[src/rtl/dataplane_axil_regs.sv]
// AXI4-Lite slave register bank: ID, SCRATCH, CTRL, STATUS and WR_COUNT registers
// with independent write (AW/W/B) and read (AR/R) paths.
module dataplane_axil_regs #(
  parameter int          ADDR_W   = 32,
  parameter int          CTRL_W   = 8,
  parameter logic [31:0] ID_VALUE = 32'hD47A_0001
) (
  input  logic              clk,
  input  logic              rst,
  input  logic [ADDR_W-1:0] s_axil_awaddr,
  input  logic              s_axil_awvalid,
  output logic              s_axil_awready,
  input  logic [31:0]       s_axil_wdata,
  input  logic [3:0]        s_axil_wstrb,
  input  logic              s_axil_wvalid,
  output logic              s_axil_wready,
  output logic [1:0]        s_axil_bresp,
  output logic              s_axil_bvalid,
  input  logic              s_axil_bready,
  input  logic [ADDR_W-1:0] s_axil_araddr,
  input  logic              s_axil_arvalid,
  output logic              s_axil_arready,
  output logic [31:0]       s_axil_rdata,
  output logic [1:0]        s_axil_rresp,
  output logic              s_axil_rvalid,
  input  logic              s_axil_rready,
  input  logic [31:0]       status_i,
  output logic [CTRL_W-1:0] ctrl_o
);

  typedef enum logic {W_IDLE, W_RESP} w_state_t;
  typedef enum logic {R_IDLE, R_DATA} r_state_t;

  localparam logic [5:0] IDX_ID       = 6'd0;
  localparam logic [5:0] IDX_SCRATCH  = 6'd1;
  localparam logic [5:0] IDX_CTRL     = 6'd2;
  localparam logic [5:0] IDX_STATUS   = 6'd3;
  localparam logic [5:0] IDX_WR_COUNT = 6'd4;
  localparam logic [1:0] RESP_OKAY    = 2'b00;
  localparam logic [1:0] RESP_SLVERR  = 2'b10;

  w_state_t          w_state_reg, w_state_next;
  r_state_t          r_state_reg, r_state_next;
  logic              aw_held_reg, aw_held_next, w_held_reg, w_held_next;
  logic              awready_reg, awready_next, wready_reg, wready_next;
  logic              bvalid_reg, bvalid_next;
  logic [1:0]        bresp_reg, bresp_next;
  logic              arready_reg, arready_next, rvalid_reg, rvalid_next;
  logic [1:0]        rresp_reg, rresp_next;
  logic [31:0]       rdata_reg, rdata_next;
  logic [5:0]        aw_idx_reg;
  logic [31:0]       wdata_reg;
  logic [3:0]        wstrb_reg;
  logic [31:0]       scratch_reg, wr_count_reg;
  logic [CTRL_W-1:0] ctrl_reg;

  logic              aw_hs, w_hs, ar_hs, do_write, wr_ok, rd_err;
  logic [5:0]        wr_idx;
  logic [31:0]       wr_data, scratch_merged, rd_word, ctrl_ext;
  logic [3:0]        wr_strb;
  logic [CTRL_W-1:0] ctrl_merged;
  logic              unused_addr_bits;

  assign aw_hs    = s_axil_awvalid && awready_reg;
  assign w_hs     = s_axil_wvalid && wready_reg;
  assign ar_hs    = s_axil_arvalid && arready_reg;
  // A channel accepted this cycle is used directly, so the write can execute on the handshake itself
  assign wr_idx   = aw_held_reg ? aw_idx_reg : s_axil_awaddr[7:2];
  assign wr_data  = w_held_reg ? wdata_reg : s_axil_wdata;
  assign wr_strb  = w_held_reg ? wstrb_reg : s_axil_wstrb;
  assign do_write = (w_state_reg == W_IDLE) && (aw_held_reg || aw_hs) && (w_held_reg || w_hs);
  assign wr_ok    = (wr_idx == IDX_SCRATCH) || (wr_idx == IDX_CTRL);
  assign ctrl_ext = 32'(ctrl_reg);
  assign unused_addr_bits = ^{s_axil_awaddr[ADDR_W-1:8], s_axil_awaddr[1:0],
                              s_axil_araddr[ADDR_W-1:8], s_axil_araddr[1:0]};

  genvar gi;
  generate
    for (gi = 0; gi < 4; gi++) begin : g_scratch_byte
      assign scratch_merged[8*gi +: 8] = wr_strb[gi] ? wr_data[8*gi +: 8] : scratch_reg[8*gi +: 8];
    end
    for (gi = 0; gi < CTRL_W; gi++) begin : g_ctrl_bit
      assign ctrl_merged[gi] = wr_strb[gi/8] ? wr_data[gi] : ctrl_reg[gi];
    end
  endgenerate

  always_comb begin
    w_state_next = w_state_reg;
    aw_held_next = aw_held_reg || aw_hs;
    w_held_next  = w_held_reg || w_hs;
    bvalid_next  = bvalid_reg;
    bresp_next   = bresp_reg;
    case (w_state_reg)
      W_IDLE: begin
        if (do_write) begin
          w_state_next = W_RESP;
          aw_held_next = 1'b0;
          w_held_next  = 1'b0;
          bvalid_next  = 1'b1;
          bresp_next   = wr_ok ? RESP_OKAY : RESP_SLVERR;
        end
      end
      W_RESP: begin
        if (s_axil_bready) begin
          w_state_next = W_IDLE;
          bvalid_next  = 1'b0;
        end
      end
      default: w_state_next = W_IDLE;
    endcase
    awready_next = (w_state_next == W_IDLE) && !aw_held_next;
    wready_next  = (w_state_next == W_IDLE) && !w_held_next;
  end

  always_comb begin
    rd_word = 32'd0;
    rd_err  = 1'b0;
    case (s_axil_araddr[7:2])
      IDX_ID:       rd_word = ID_VALUE;
      IDX_SCRATCH:  rd_word = scratch_reg;
      IDX_CTRL:     rd_word = ctrl_ext;
      IDX_STATUS:   rd_word = status_i;
      IDX_WR_COUNT: rd_word = wr_count_reg;
      default:      rd_err  = 1'b1;
    endcase
  end

  always_comb begin
    r_state_next = r_state_reg;
    rvalid_next  = rvalid_reg;
    rdata_next   = rdata_reg;
    rresp_next   = rresp_reg;
    case (r_state_reg)
      R_IDLE: begin
        if (ar_hs) begin
          r_state_next = R_DATA;
          rvalid_next  = 1'b1;
          rdata_next   = rd_word;
          rresp_next   = rd_err ? RESP_SLVERR : RESP_OKAY;
        end
      end
      R_DATA: begin
        if (s_axil_rready) begin
          r_state_next = R_IDLE;
          rvalid_next  = 1'b0;
        end
      end
      default: r_state_next = R_IDLE;
    endcase
    arready_next = (r_state_next == R_IDLE);
  end

  always_ff @(posedge clk) begin
    if (rst) begin
      w_state_reg <= W_IDLE;
      aw_held_reg <= 1'b0;
      w_held_reg  <= 1'b0;
      awready_reg <= 1'b0;
      wready_reg  <= 1'b0;
      bvalid_reg  <= 1'b0;
      bresp_reg   <= 2'b00;
      r_state_reg <= R_IDLE;
      arready_reg <= 1'b0;
      rvalid_reg  <= 1'b0;
      rdata_reg   <= 32'd0;
      rresp_reg   <= 2'b00;
    end else begin
      w_state_reg <= w_state_next;
      aw_held_reg <= aw_held_next;
      w_held_reg  <= w_held_next;
      awready_reg <= awready_next;
      wready_reg  <= wready_next;
      bvalid_reg  <= bvalid_next;
      bresp_reg   <= bresp_next;
      r_state_reg <= r_state_next;
      arready_reg <= arready_next;
      rvalid_reg  <= rvalid_next;
      rdata_reg   <= rdata_next;
      rresp_reg   <= rresp_next;
    end
  end

  always_ff @(posedge clk) begin
    if (rst) begin
      aw_idx_reg   <= 6'd0;
      wdata_reg    <= 32'd0;
      wstrb_reg    <= 4'd0;
      scratch_reg  <= 32'd0;
      ctrl_reg     <= '0;
      wr_count_reg <= 32'd0;
    end else begin
      if (aw_hs) aw_idx_reg <= s_axil_awaddr[7:2];
      if (w_hs) begin
        wdata_reg <= s_axil_wdata;
        wstrb_reg <= s_axil_wstrb;
      end
      if (do_write && wr_ok) begin
        if (wr_idx == IDX_SCRATCH) scratch_reg <= scratch_merged;
        if (wr_idx == IDX_CTRL)    ctrl_reg    <= ctrl_merged;
        wr_count_reg <= wr_count_reg + 32'd1;
      end
    end
  end

  assign s_axil_awready = awready_reg;
  assign s_axil_wready  = wready_reg;
  assign s_axil_bvalid  = bvalid_reg;
  assign s_axil_bresp   = bresp_reg;
  assign s_axil_arready = arready_reg;
  assign s_axil_rvalid  = rvalid_reg;
  assign s_axil_rdata   = rdata_reg;
  assign s_axil_rresp   = rresp_reg;
  assign ctrl_o         = ctrl_reg;

endmodule

[config.mk]
export PLATFORM = ihp-sg13g2
export DESIGN_NAME = dataplane_axil_regs
export DESIGN_NICKNAME = d
export VERILOG_FILES = /design/src/rtl/dataplane_axil_regs.sv
export SDC_FILE = /design/constraint.sdc
export NUM_CORES = 1
export LEC_CHECK = 0
export BUFFER_PORTS_ARGS = -buffer_cell sg13g2_buf_2
export CAP_MARGIN = 40
export CELL_PAD_IN_SITES_DETAIL_PLACEMENT = 1
export CELL_PAD_IN_SITES_GLOBAL_PLACEMENT = 1
export CORE_AREA = 30 30 293 165
export DETAILED_ROUTE_END_ITERATION = 12
export DIE_AREA = 0 0 323 195
export GPL_TIMING_DRIVEN = 0
export PLACE_DENSITY_LB_ADDON = 0.1
export SYNTH_ARGS = -nofsm -noshare
export SYNTH_HDL_FRONTEND = slang
export SYNTH_SLANG_ARGS = --single-unit
[constraint.sdc]
create_clock -name clk -period 2.05 [get_ports clk]
set_clock_uncertainty 0.15 [all_clocks]
set_input_delay 0.615 -clock clk [delete_from_list [all_inputs] [get_ports clk]]
set_output_delay 0.615 -clock clk [all_outputs]
set_load 0.02 [all_outputs]
* Word level (Yosys, flattened, before mapping)
Cells that the tools add are included.
W data, S select, Z words.
** Word-level totals
- Register bits :: 159
- Bits in latches :: 0
- RAM bits :: 0
- Bits in read-only memories :: 0
- Input port bits :: 139
- Output and inout port bits :: 49
- Logic and storage cells :: 82
- Memories :: 0
** Cells by class
- $add $sub $neg :: 1
- $mul :: 0
- Divide/modulo/power cells :: 0
- Order comparisons :: 0
- Equal/unequal tests :: 10
- Shifts and indexed selects :: 0
- Muxes and demuxes :: 22
- Bitwise logic cells :: 4
- Reductions and logical operators :: 24
** Operators by type and width (count)
- $pmux W32 S5 :: 1
- $add A32 B1 Y32 const B :: 1
- $mux W32 :: 1
- $eq A6 B2 Y1 const B :: 3
- $reduce_and A3 Y1 :: 5
- $eq A6 B1 Y1 const B :: 2
- $mux W1 :: 12
- $logic_and A1 B1 Y1 :: 8
- $ne A2 B2 Y1 const B :: 4
- $pmux W1 S2 :: 4
- $reduce_and A2 Y1 :: 4
- $eq A6 B3 Y1 const B :: 1
- $logic_not A6 Y1 :: 1
- $mux W6 :: 1
- $reduce_or A5 Y1 :: 1
- $mux W2 :: 2
- $mux W4 :: 1
- $not A1 Y1 :: 4
- $logic_or A1 B1 Y1 :: 3
- $logic_not A1 Y1 :: 2

* Longest topological paths before layout
Gate-level depths: netlist of run 1.
- Depth after elaboration :: 8
- Gate-level depth with buffers :: 9
- Gate-level depth less buffers :: 5

* Least setup slack after synthesis of run 1
Ideal clock, no wire load.
- Kind :: input -> register
- Start point :: input port s_axil_awaddr[5]
- End point :: register wr_count_reg[28]
- Setup time :: 0.122 ns
- Arrival time :: 1.515 ns
- Required time :: 1.778 ns
- Slack :: 0.263 ns
- Stages :: 7
- Buffers on the path :: 2
- Cell sequence :: nor4_2 -> a22oi_1 -> buf_2 -> or4_1 -> buf_4 -> nor4_2 -> mux2_1
** Between the ends
- Longest elaborated chain between the ends :: 4
- Elaborated cells between the ends (all ways) :: 5
- Classes of those cells :: 2 x eq/ne; 1 x mux; 2 x reduce/logical
** Ends and longest elaborated chain
- start: declaration :: line 10 : input logic [ADDR_W-1:0] s_axil_awaddr,
- $mux W6 (*) :: line 68 : assign wr_idx = aw_held_reg ? aw_idx_reg : s_axil_awaddr[7:2];
- $eq A6 B1 Y1 or $eq A6 B2 Y1 (tied branches) :: line 72 : assign wr_ok = (wr_idx == IDX_SCRATCH) || (wr_idx == IDX_CTRL);
- $logic_or A1 B1 Y1 (*) :: line 72
- $logic_and A1 B1 Y1 (*) :: line 197 : if (do_write && wr_ok) begin
- end signal: assignment :: line 200 : wr_count_reg <= wr_count_reg + 32'd1;
- end: declaration :: line 54 : logic [31:0] scratch_reg, wr_count_reg;
Every way passes the cells marked *; elsewhere a longest branch is shown, timed or not.
A chain may end at the register's enable or synchronous reset.

* Worst setup path after layout of run 1
- Start point :: register wr_count_reg[3]
- End point :: register wr_count_reg[24]
** Between the ends
- Longest elaborated chain between the ends :: 1
** Ends and longest elaborated chain (line)
- $add A32 B1 Y32 :: 200
Every way passes these cells.

==> run summary, run 1 <==
The post-route fraction of the period consumed by the critical path came out at 95.74%. STA classifies the critical path endpoint as a register. The detailed router used layers up to and including Metal5. The leakage power figure is 0.9346 uW. The worst-margin pin slew was 0.4119 ns; the global-route congestion overflow total was 0. The largest net degree at the start of global routing was 17. In this run the worst path has a maximum fanout of 8.

Number of tap cells added at floorplan: 0. Number of remaining DRC errors: 0. Buffers placed on the I/O ports in this run total 129.

The tools report the vias after detailed routing as 7475. Counting the buffers created by CTS gives 49. The path class of the tightest hold or removal check is register to register.

Compared with the post-synthesis result, the final layout area differs by 28.68%. Synthesis inferred 157 register bits. Wire segments on Metal3 add up to 22050 microns in the final route.

Final net count: 1424. At the end of the flow the core is filled with cells to 55.94%. The first detailed-routing pass ran for 4 iterations. Sorting the synthesized cells by how often they occur yields sg13g2_dfrbpq_1 (157), sg13g2_nand2_1 (103), sg13g2_a221oi_1 (74). Setup repair after global routing left no endpoint under its margin. Of the total power, the clock network draws 41.1%.

Setup violations remaining at the end of the flow were counted as 0. The worst-case setup slack after placement is -0.4295 ns. For the number of max-fanout violations in the final report, the log shows 1.

STA puts the critical path data arrival time at 2.07 ns. The critical path is of the register to register type. In the synthesized netlist the dominant register cell turns out to be sg13g2_dfrbpq_1.

The root buffer cell chosen for the clock tree is sg13g2_buf_8. The first routing iteration left 312 violations. Net switching is 18.04% of the power. The run gives 0 as the final hold violation count. Cells with a size suffix above 1 make up 17.88% of the layout.

For the number of antenna violations at the first check in global routing, the log shows 0. The tools report the sink count of the clock tree as 157. The run gives 1286 as the final standard cell count with taps included and fillers excluded.

The number of violations of the max-capacitance limit came out at 0. The logs give 34740 sq um for the floorplan core area and 0.008568 V for the peak ir drop on the vdd network. The required time of the critical path came out at 2.16 ns. Overall die height: 195 microns. The count of boundary I/O pins is 188, and the via density per instance is 5.813. After synthesis, the cell types taking the most area are sg13g2_dfrbpq_1 (51%), sg13g2_a221oi_1 (7.1%), sg13g2_nand2_1 (5.0%).

The die area came out at 62990 sq um. The gate count after technology mapping is 880. TritonCTS built the clock tree. For this design, the CTS-stage hold fixing added 0 buffers.

The routed length per instance came out at 34.11 microns. The run gives 43.47% as the initial standard-cell utilization of the core. The number of core rows came out at 35.

The chip width came out at 323 microns. The cell type with the largest total area after synthesis was sg13g2_dfrbpq_1. The clock passes through at most 3 buffers. After clock tree synthesis, the clock-pin slew on the worst setup and hold paths is 0.03 ns. STA classifies the critical path startpoint as a register.

The count of nets left with antenna violations once routing finished came out at 0. The run gives 35840 microns as the half-perimeter wire length after placement. The routed design has 43870 microns of wire.

The mapped netlist covers 15100 sq um. The checks that failed: fanout limit. The logs give 63910 microns for the wire length of the first global-routing pass and 6802 uW for the internal power component. The synthesized netlist contains 36 unique library cells. Once placement completed, the tool counted placed cells totaling 1234. The flow ran to the end, but the final reports show violations.

Per report_power, the sequential group accounts for 51.9% of the total. The portion of total power attributed to combinational logic is 7.0%. Timing would allow up to 0.5095 GHz. The worst relative slew slack is 83.57%, and the wire length on Metal4 is 924 microns. In the final routing, the length of wire on Metal2 measures 20890 microns. The mean area per synthesized cell is 17.16 sq um. The tools report the CTS H-tree depth as 5. The via count of the first global-routing pass is 8282.

For this design the ratio of total power to cell area is 427.2 nW/um^2. Summed over its instances, the top area cell type makes up 50.94% of the synthesized netlist area. After layout, the minimum clock period comes to 1.963 ns. In the post-route analysis, the smallest setup slack over all paths is 0.08728 ns. The later pin in the worst-skew pair is clocked with a latency of 0.37 ns. The total global-route track usage is 9.061%.

The logs give 0 for the final antenna diode count and 1 for the number of warning messages in the yosys log. The analysis attributes to net switching a power of 1498 uW. The weighted congestion reported at the end of routability-driven placement came out at 0.5023. The run gives 0 as the final number of max-transition violations. The library cell with the highest instance count after synthesis is sg13g2_dfrbpq_1.

For the proportion of synthesized chip area in sequential cells, the log shows 50.94%.
## routing by layer
metal	global-route usage [%]	vias to the layer above
Metal4	0.01999	2
Metal1	-	3885
Metal2	19.57	3459
Metal5	0	-
Metal3	16.84	129
## power by group through the flow
stage	registers [uW]	logic, uW	clock network [uW]
finish	4310	582	3410
global route	4310	644	3550
CTS	4310	580	3420
detailed placement	4340	575	0
global placement	4340	532	0
floorplan	4360	276	0
## cell families (layout without fill, tap and decap cells)
logic type | after synthesis | after routing | share of synthesized area [%]
XOR/XNOR | 16 | 16 | 1.538
AND/OR/NAND/NOR | 304 | 304 | 18.99
other | 2 | 159 | 0.09614
AO/OA/AOI/OAI | 205 | 205 | 15.49
multiplexers | 40 | 40 | 4.807
flip-flops | 157 | 157 | 50.94
buffers and inverters | 156 | 405 | 8.136
## area by class of cell
cell class | count | area [sq um]
fillers | 2355 | 15310
flip-flops and latches | 157 | 7691
multi-input cells | 565 | 6165
repair buffers | 197 | 1671
clock buffers | 49 | 1504
tie cells | 159 | 1154
plain buffers | 87 | 852.8
inverters | 69 | 375.6
clock inverters | 3 | 16.33
## path summary, 6_finish.rpt
kind / from / endpoint / slack (ns) / cells past startpoint
max: wr_count_reg[3] / wr_count_reg[24] / 0.09 / 10
min: wdata_reg[12] / wdata_reg[12] / 0.15 / 2
max reg2reg: wr_count_reg[3] / wr_count_reg[24] / 0.09 / 10
min reg2reg: wdata_reg[12] / wdata_reg[12] / 0.15 / 2
## layout by cell type, fill, tap and decap left out
cell type	count
sg13g2_nor3_1	7
sg13g2_o21ai_1	30
sg13g2_nand2b_1	31
sg13g2_nor3_2	10
sg13g2_nand4_1	7
sg13g2_nor2_2	1
sg13g2_buf_2	146
sg13g2_buf_4	4
sg13g2_or3_1	1
sg13g2_and4_1	1
sg13g2_buf_16	17
sg13g2_mux2_1	40
sg13g2_a221oi_1	74
sg13g2_a21oi_2	2
sg13g2_and2_1	7
sg13g2_nor4_1	14
sg13g2_nor2_1	33
sg13g2_or4_1	9
sg13g2_tielo	2
sg13g2_and4_2	1
sg13g2_and3_1	5
sg13g2_a21o_1	2
sg13g2_dfrbpq_1	157
sg13g2_nand3b_1	25
sg13g2_buf_8	41
sg13g2_nor2b_1	32
sg13g2_buf_1	125
sg13g2_nor4_2	5
sg13g2_tiehi	157
sg13g2_a21oi_1	64
sg13g2_nand2_1	103
sg13g2_inv_1	72
sg13g2_a22oi_1	33
sg13g2_xnor2_1	16
sg13g2_nand3_1	9
sg13g2_nand2_2	3
## worst max-delay path: stages, from the launching register on
cell and delay (ns):
sg13g2_dfrbpq_1 0.22, sg13g2_and3_1 0.17, sg13g2_buf_8 0.08, sg13g2_buf_1 0.15, sg13g2_nand4_1 0.24, sg13g2_or4_1 0.27, sg13g2_buf_8 0.11, sg13g2_buf_16 0.08
sg13g2_buf_1 0.14, sg13g2_or4_1 0.19, sg13g2_nand2_1 0.04
## through the flow
step                hold slack, ns  cell area, sq um  power (uW)  TNS [ns]
floorplan                   0.1254             16240        4640         0
global placement            0.1355             17410        4873         0
detailed placement          0.1380             17900        4919    -18.13
CTS                         0.1454             19430        8310         0
global route                0.1609             19430        8514         0
finish                      0.1481             19430        8300         0
## what timing repair did
action	in CTS	in global routing
setup endpoints to repair	29	3
resized for setup	3	1
setup buffers	0	0
(Power assumes the default switching activity.)
==> run 2: changes to the inputs <==
CELL_PAD_IN_SITES_GLOBAL_PLACEMENT = 2   (was 1)
CORE_AREA = 30 30 317 177   (was 30 30 293 165)
DIE_AREA = 0 0 347 207   (was 0 0 323 195)
REMOVE_ABC_BUFFERS = 1   (was not set)
==> run summary, run 2 (same netlist as run 1, synthesis figures left out) <==
The run finished, with violations left. The final reports fail on fanout limit. For the largest net degree at the start of global routing, the log shows 17 (unchanged). The critical path is of the input pin to register type. The kind of capture point of the worst setup path is a register.

The peak ir drop on the vdd network is 0.01039 V (+21%). The run gives 36.68% (-6.8 points) as the initial standard-cell utilization of the core. The logs give 61060 microns (-4.5%) for the wire length of the first global-routing pass and 38 (+8.6%) for the number of core rows. The capturing point of the worst reg2reg path is wr_count_reg[31].

The summed negative setup slack over all endpoints was 0 ns (unchanged). Total global-route track usage: 7.563% (-1.5 points). The origin of the worst min-delay path was wdata_reg[5]. The number of cells on the worst reg-to-reg path is 10 (unchanged), and the cell area power density is 486.0 nW/um^2 (+14%). The overall die height works out to 207 microns (+6.2%). Setup repair after global routing left no endpoint under its margin.

The logs give 0.29 ns (-0.08 ns) for the insertion delay to the later sink of the worst-skew pair and 157 (unchanged) for the sink count of the clock tree. The routed length per instance was 33.43 microns (-2.0%); the total CTS buffers was 49 (unchanged). The layer flagged by global routing as most heavily used is Metal2. For the global-route congestion overflow total, the log shows 0 (unchanged).

Via count of the first global-routing pass: 8173 (-1.3%). The maximum fanout count along the critical path was 8 (unchanged); the fill cell instance count of the final layout was 2766 (+17%). For the die area, the log shows 71830 sq um (+14%). The CTS H-tree depth is 5 (unchanged), and the final hold violation count is 0 (unchanged).

The weighted congestion reported at the end of routability-driven placement was 0.4950 (-1.5%). The tools report the final number of max-transition violations as 0 (unchanged). The number of nets with antenna violations after detailed routing was 0 (unchanged).

The startpoint of the lowest-slack register-to-register path is w_held_reg. The half-perimeter wire length after placement was 33490 microns (-6.6%). The run gives 0 (unchanged) as the number of antenna violations at the first check in global routing. The tools report the core utilization of the finished layout as 47.99% (-7.9 points).

The count of boundary I/O pins was 188 (unchanged). The post-route fraction of the period consumed by the critical path came out at 95.89% (+0.14 points). The tools report the number of violations reported at the end of detailed-routing iteration 0 as 262 (-16%).

The number of remaining DRC errors was 0 (unchanged); the largest buffer count on any clock path was 3 (unchanged). The run gives 80.48% (-3.1 points) as the worst relative slew slack. The count of endpoints failing setup in the final report is 0 (unchanged), and the quantity of I/O buffers inserted on ports is 133 (+3.1%).

Relative to the synthesized area, the layout overhead comes to 30.82%. The time the worst path needs with I/O delays and setup is 1.966 ns (+0.002959 ns), and the global routing Metal4 resource utilization is 0% (-0.020 points). The vias after detailed routing is 7204 (-3.6%).

Length of the first detailed-routing pass in iterations: 4 (unchanged). TritonCTS built the clock tree. The number of hold buffers added after cts was 0 (unchanged). Tracing the worst setup path back leads to its startpoint at s_axil_awaddr[5]. The leakage power figure was 1.353 uW (+45%).

The tree is rooted in a sg13g2_buf_16. The number of violations of the max-capacitance limit is 0 (unchanged), and the depth of the worst hold-timing path is 2 (unchanged). Worst-margin pin slew: 0.4894 ns (+0.07753 ns). The final net count is 1382 (-2.9%), and the share of final-layout standard cells stronger than drive strength 1 is 18.17% (+0.28 points). The final antenna diode count was 0 (unchanged). The endpoint with the worst hold slack was wdata_reg[5]. The run gives 41580 microns (-5.2%) as the final wirelength.

The path class of the lowest-slack min-delay path was register to register. The arrival time reported for the critical path endpoint was 1.99 ns (-0.08 ns); the floorplan core area was 41160 sq um (+18%). The Metal3 global-route usage was 13.77% (-3.1 points). For the fmax, the log shows 0.5087 GHz (-0.15%).

For the register-to-register setup slack, the log shows 0.10 ns (about the same). The clock input transition at the sequential cells of the worst setup and hold paths was 0.02 ns (about the same); the Metal2 demand-to-capacity share in global routing was 16.77% (-2.8 points). The number of tap cells added at floorplan is 0 (unchanged).

STA classifies the critical path startpoint as an input pin. Chip width: 347 microns (+7.4%). The required time of the critical path was 2.07 ns (-0.09 ns). In the layout the commonest cells are sg13g2_dfrbpq_1 (157), sg13g2_tiehi (157), sg13g2_buf_2 (143), sg13g2_nand2_1 (103), sg13g2_buf_1 (92). The number of max-fanout violations in the final report was 1 (unchanged). The via density per instance came out at 5.791 (-0.37%).
## run 2: changes by cell type in the layout (fill, tap and decap cells not counted), moves of 3 or more
| cell | previous run | this run |
|---|---|---|
| sg13g2_buf_8 | 41 | 4 |
| sg13g2_buf_16 | 17 | 49 |
| sg13g2_buf_1 | 125 | 92 |
| sg13g2_buf_2 | 146 | 143 |
## run 2: per-stage QoR
| stage | cell area (sq um) | power [uW] | hold WS, ns | setup slack, ns | cells |
|---|---|---|---|---|---|
| detailed placement | 17310 | 4879 | 0.1407 | -0.6181 | 1182 |
| finish | 19750 | 9601 | 0.1471 | 0.08432 | 1244 |
| global route | 19750 | 9835 | 0.1592 | 0.006323 | 1244 |
| global placement | 16590 | 4849 | 0.1368 | -1.767 | 1083 |
| CTS | 19700 | 9640 | 0.1465 | 0.006193 | 1241 |
| floorplan | 15390 | 4594 | 0.1180 | -0.5171 | 950 |
## run 2: cell type report
cell class	count	area [sq um]	share of cell area [%]
sequential	157	7691	38.94
multi-input combinational	565	6191	31.34
clock buffer	49	2223	11.25
timing repair buffer	242	2103	10.65
tie	159	1154	5.842
inverter	69	375.6	1.901
clock inverter	3	16.33	0.08267
## run 2: worst max-delay path: stages
cell	delay (ns)
sg13g2_buf_2	0.07
sg13g2_nor4_2	0.15
sg13g2_a22oi_1	0.16
sg13g2_buf_2	0.18
sg13g2_or4_2	0.37
sg13g2_buf_2	0.16
sg13g2_nor3_2	0.10
sg13g2_mux2_1	0.19
## run 2: power by group
group | total, uW | switching (uW) | internal [uW]
clock | 4740 | 1280 | 3460
combinational | 540 | 344 | 196
sequential | 4320 | 36.1 | 4280
## run 2: metal layers
| layer | wire, microns | up-vias |
|---|---|---|
| Metal5 | 0 | - |
| Metal4 | 242 | 0 |
| Metal3 | 20590 | 51 |
| Metal2 | 20760 | 3350 |
| Metal1 | - | 3803 |
## run 2: timing repair
item	in CTS	in global routing
endpoints found under the setup margin	83	47
pin swaps	6	5
resized for setup	17	7
cloned	0	0
setup buffers	8	4
## run 2: worst max path at each step
stage | endpoint | slack [ns] | cells past startpoint
floorplan | s_axil_rdata[17] | -0.52 | 3
global placement | s_axil_rdata[0] | -1.77 | 4
CTS | scratch_reg[24] | 0.006 | 10
finish | wr_count_reg[22] | 0.08 | 8
global route | wr_count_reg[31] | 0.006 | 10
detailed placement | ctrl_o[1] | -0.62 | 7
==> run 3: changes to the inputs <==
HOLD_SLACK_MARGIN = 0.02   (was not set)
RECOVER_POWER = 50   (was not set)
REMOVE_ABC_BUFFERS = not set   (was 1)
==> run summary, run 3 (same netlist as run 1, synthesis figures left out) <==
The tools report the number of violations of the max-capacitance limit as 0 (unchanged). The initial standard-cell utilization of the core came out at 36.68% (unchanged). The clock input transition at the sequential cells of the worst setup and hold paths was 0.02 ns (about the same).

The vias after detailed routing is 7448 (+3.4%). Global-route congestion overflow total: 0 (unchanged). The logs give 0.5034 GHz (-1.0%) for the fmax and 1.98 ns (about the same) for the arrival time reported for the critical path endpoint. The tools report the internal power component as 7942 uW (about the same). Insertion delay to the later sink of the worst-skew pair: 0.30 ns (about the same).

The setup slack after layout was 0.06367 ns (-0.02064 ns); the peak ir drop on the vdd network was 0.006998 V (-33%). The number of post-CTS setup repair buffers is 0 (-8), and the number of antenna violations at the first check in global routing is 0 (unchanged). The count of boundary I/O pins was 188 (unchanged). The overall die height was 207 microns (unchanged). The library cells used most frequently in the layout, excluding fill and tap cells, are sg13g2_buf_1 (177), sg13g2_dfrbpq_1 (157), sg13g2_tiehi (157), sg13g2_nand2_1 (103), sg13g2_buf_2 (94). The post-route fraction of the period consumed by the critical path is 96.89% (+1.0 points), and the largest net degree at the start of global routing is 17 (unchanged). Setup repair after global routing left no endpoint under its margin.

The run finished, with violations left. The tools report the kind of start point of the critical path as an input pin. The cell area power density came out at 481.0 nW/um^2 (-1.0%). The final antenna diode count is 0 (unchanged). The worst relative slew slack was 87.40% (+6.9 points); the die area was 71830 sq um (unchanged). The total CTS buffers came out at 49 (unchanged).

The tools report the number of hold buffers added after cts as 0 (unchanged). The critical path is of the input pin to register type. Wire length on Metal4: 348 microns (+44%). For the number of tap cells added at floorplan, the log shows 0 (unchanged). The floorplan core area was 41160 sq um (unchanged); the fraction of power spent switching nets was 17.57% (+0.29 points). The final hold slack is 0.1434 ns (-0.003707 ns), and the required time of the critical path is 2.04 ns (-0.03 ns).

The run gives 1424 (+3.0%) as the final net count. The routed length per instance was 35.71 microns (+6.8%). The total global-route track usage came out at 8.346% (+0.78 points). The tools report the worst-case setup slack after placement as -0.4053 ns (+0.2128 ns). The maximum fanout count along the critical path came out at 8 (unchanged). Largest buffer count on any clock path: 3 (unchanged). The number of nets with antenna violations after detailed routing was 0 (unchanged); the portion of total power attributed to combinational logic was 5.9% (+0.3 points).

The final wirelength is 45920 microns (+10%), and the CTS H-tree depth is 5 (unchanged). The path class of the lowest-slack min-delay path is register to register. For the number of max-fanout violations in the final report, the log shows 1 (unchanged).

The quantity of I/O buffers inserted on ports works out to 129 (-3.0%). The logs give 1.327 uW (-1.9%) for the leakage power figure and 0 (unchanged) for the final number of max-transition violations. The share of final-layout standard cells stronger than drive strength 1 came out at 13.61% (-4.6 points). TritonCTS built the clock tree.

The wire length on Metal2 was 21660 microns (+4.3%); the proportion of power drawn by the clock network was 49.3% (about the same). The logs give 1286 (+3.4%) for the final standard cell count with taps included and fillers excluded and 0 (unchanged) for the final hold violation count. The number of remaining DRC errors is 0 (unchanged), and the number of violations reported at the end of detailed-routing iteration 0 is 274 (+4.6%). The count of endpoints failing setup in the final report was 0 (unchanged); the length of routed Metal3 wiring was 23910 microns (+16%).

The chip width is 347 microns (unchanged), and the layout overhead on the synthesized area is 32.67%. For the half-perimeter wire length after placement, the log shows 37680 microns (+13%). The wire length of the first global-routing pass is 66000 microns (+8.1%). The via density per instance was 5.792 (about the same); the via count of the first global-routing pass was 8475 (+3.7%).

The portion of total power attributed to sequential cells is 44.8% (-0.2 points). The final reports fail on fanout limit. Weighted congestion reported at the end of routability-driven placement: 0.5008 (+1.2%). The sink count of the clock tree is 157 (unchanged). The run gives 1234 (+4.4%) as the number of placed instances, taps included. The worst-margin pin slew was 0.3159 ns (-0.1735 ns). The library cell used most frequently in the layout, excluding fill and tap cells, is sg13g2_buf_1. The length of the first detailed-routing pass in iterations is 4 (unchanged).

The root buffer cell chosen for the clock tree is sg13g2_buf_16. The switching power is 1693 uW (+2.0%), and the number of core rows is 38 (unchanged). The worst setup path is captured at a register.

The time the worst path needs with I/O delays and setup works out to 1.986 ns (+0.02064 ns).
-- run 3: cell count changes in the layout (fill, tap and decap cells not counted), sizes merged --
cell,before,now
buf,291,333
-- run 3: critical path: stages --
cell	delay (ns)
sg13g2_buf_1	0.07
sg13g2_nor4_2	0.22
sg13g2_and3_1	0.18
sg13g2_buf_1	0.14
sg13g2_buf_1	0.14
sg13g2_buf_1	0.20
sg13g2_a22oi_1	0.22
sg13g2_a221oi_1	0.19
-- run 3: stage by stage --
stage	power [uW]	TNS, ns	utilization, %	instance area, sq um
3_3_place_gp	4889	0	42.29	17410
6_report	9636	0	48.67	20030
2_1_floorplan	4640	0	-	16240
3_5_place_dp	4933	-18.32	43.49	17900
4_1_cts	9685	0	48.97	20160
5_1_grt	9877	0	48.67	20030
-- run 3: layout make-up --
cell class	count	area [sq um]
Fill cell	2786	21130
Inverter	69	375.6
Timing Repair Buffer	197	1586
Buffer	87	843.7
Sequential cell	157	7691
Clock inverter	3	16.33
Clock buffer	49	2223
Tie cell	159	1154
Multi-Input combinational cell	565	6144
-- run 3: power by group through the flow --
stage | Clock (uW) | Combinational [uW] | Sequential, uW
6_report | 4750 | 571 | 4320
2_1_floorplan | 0 | 276 | 4360
3_3_place_gp | 0 | 544 | 4340
3_5_place_dp | 0 | 586 | 4350
4_1_cts | 4780 | 589 | 4320
5_1_grt | 4910 | 640 | 4320
-- run 3: final timing paths --
path / start / end / slack, ns / cells after the start
setup reg to reg: w_held_reg / wr_count_reg[28] / 0.12 / 11
hold reg to reg: wdata_reg[31] / wdata_reg[31] / 0.14 / 2
hold / removal: wdata_reg[31] / wdata_reg[31] / 0.14 / 2
setup / recovery: s_axil_araddr[5] / s_axil_rdata[9] / 0.06 / 8
-- run 3: layer usage --
layer / GRT usage (%) / vias to the layer above / part of all wire, %
Metal1: - / 3891 / -
Metal2: 17.55 / 3497 / 47
Metal3: 15.94 / 60 / 52
Metal4: 0 / 0 / 0.76
Metal5: 0 / - / 0
-- run 3: what timing repair did --
action | 4_1_cts | 5_1_grt
resized for setup | 4 | 5
pin swaps | 0 | 1
setup endpoints to repair | 36 | 17
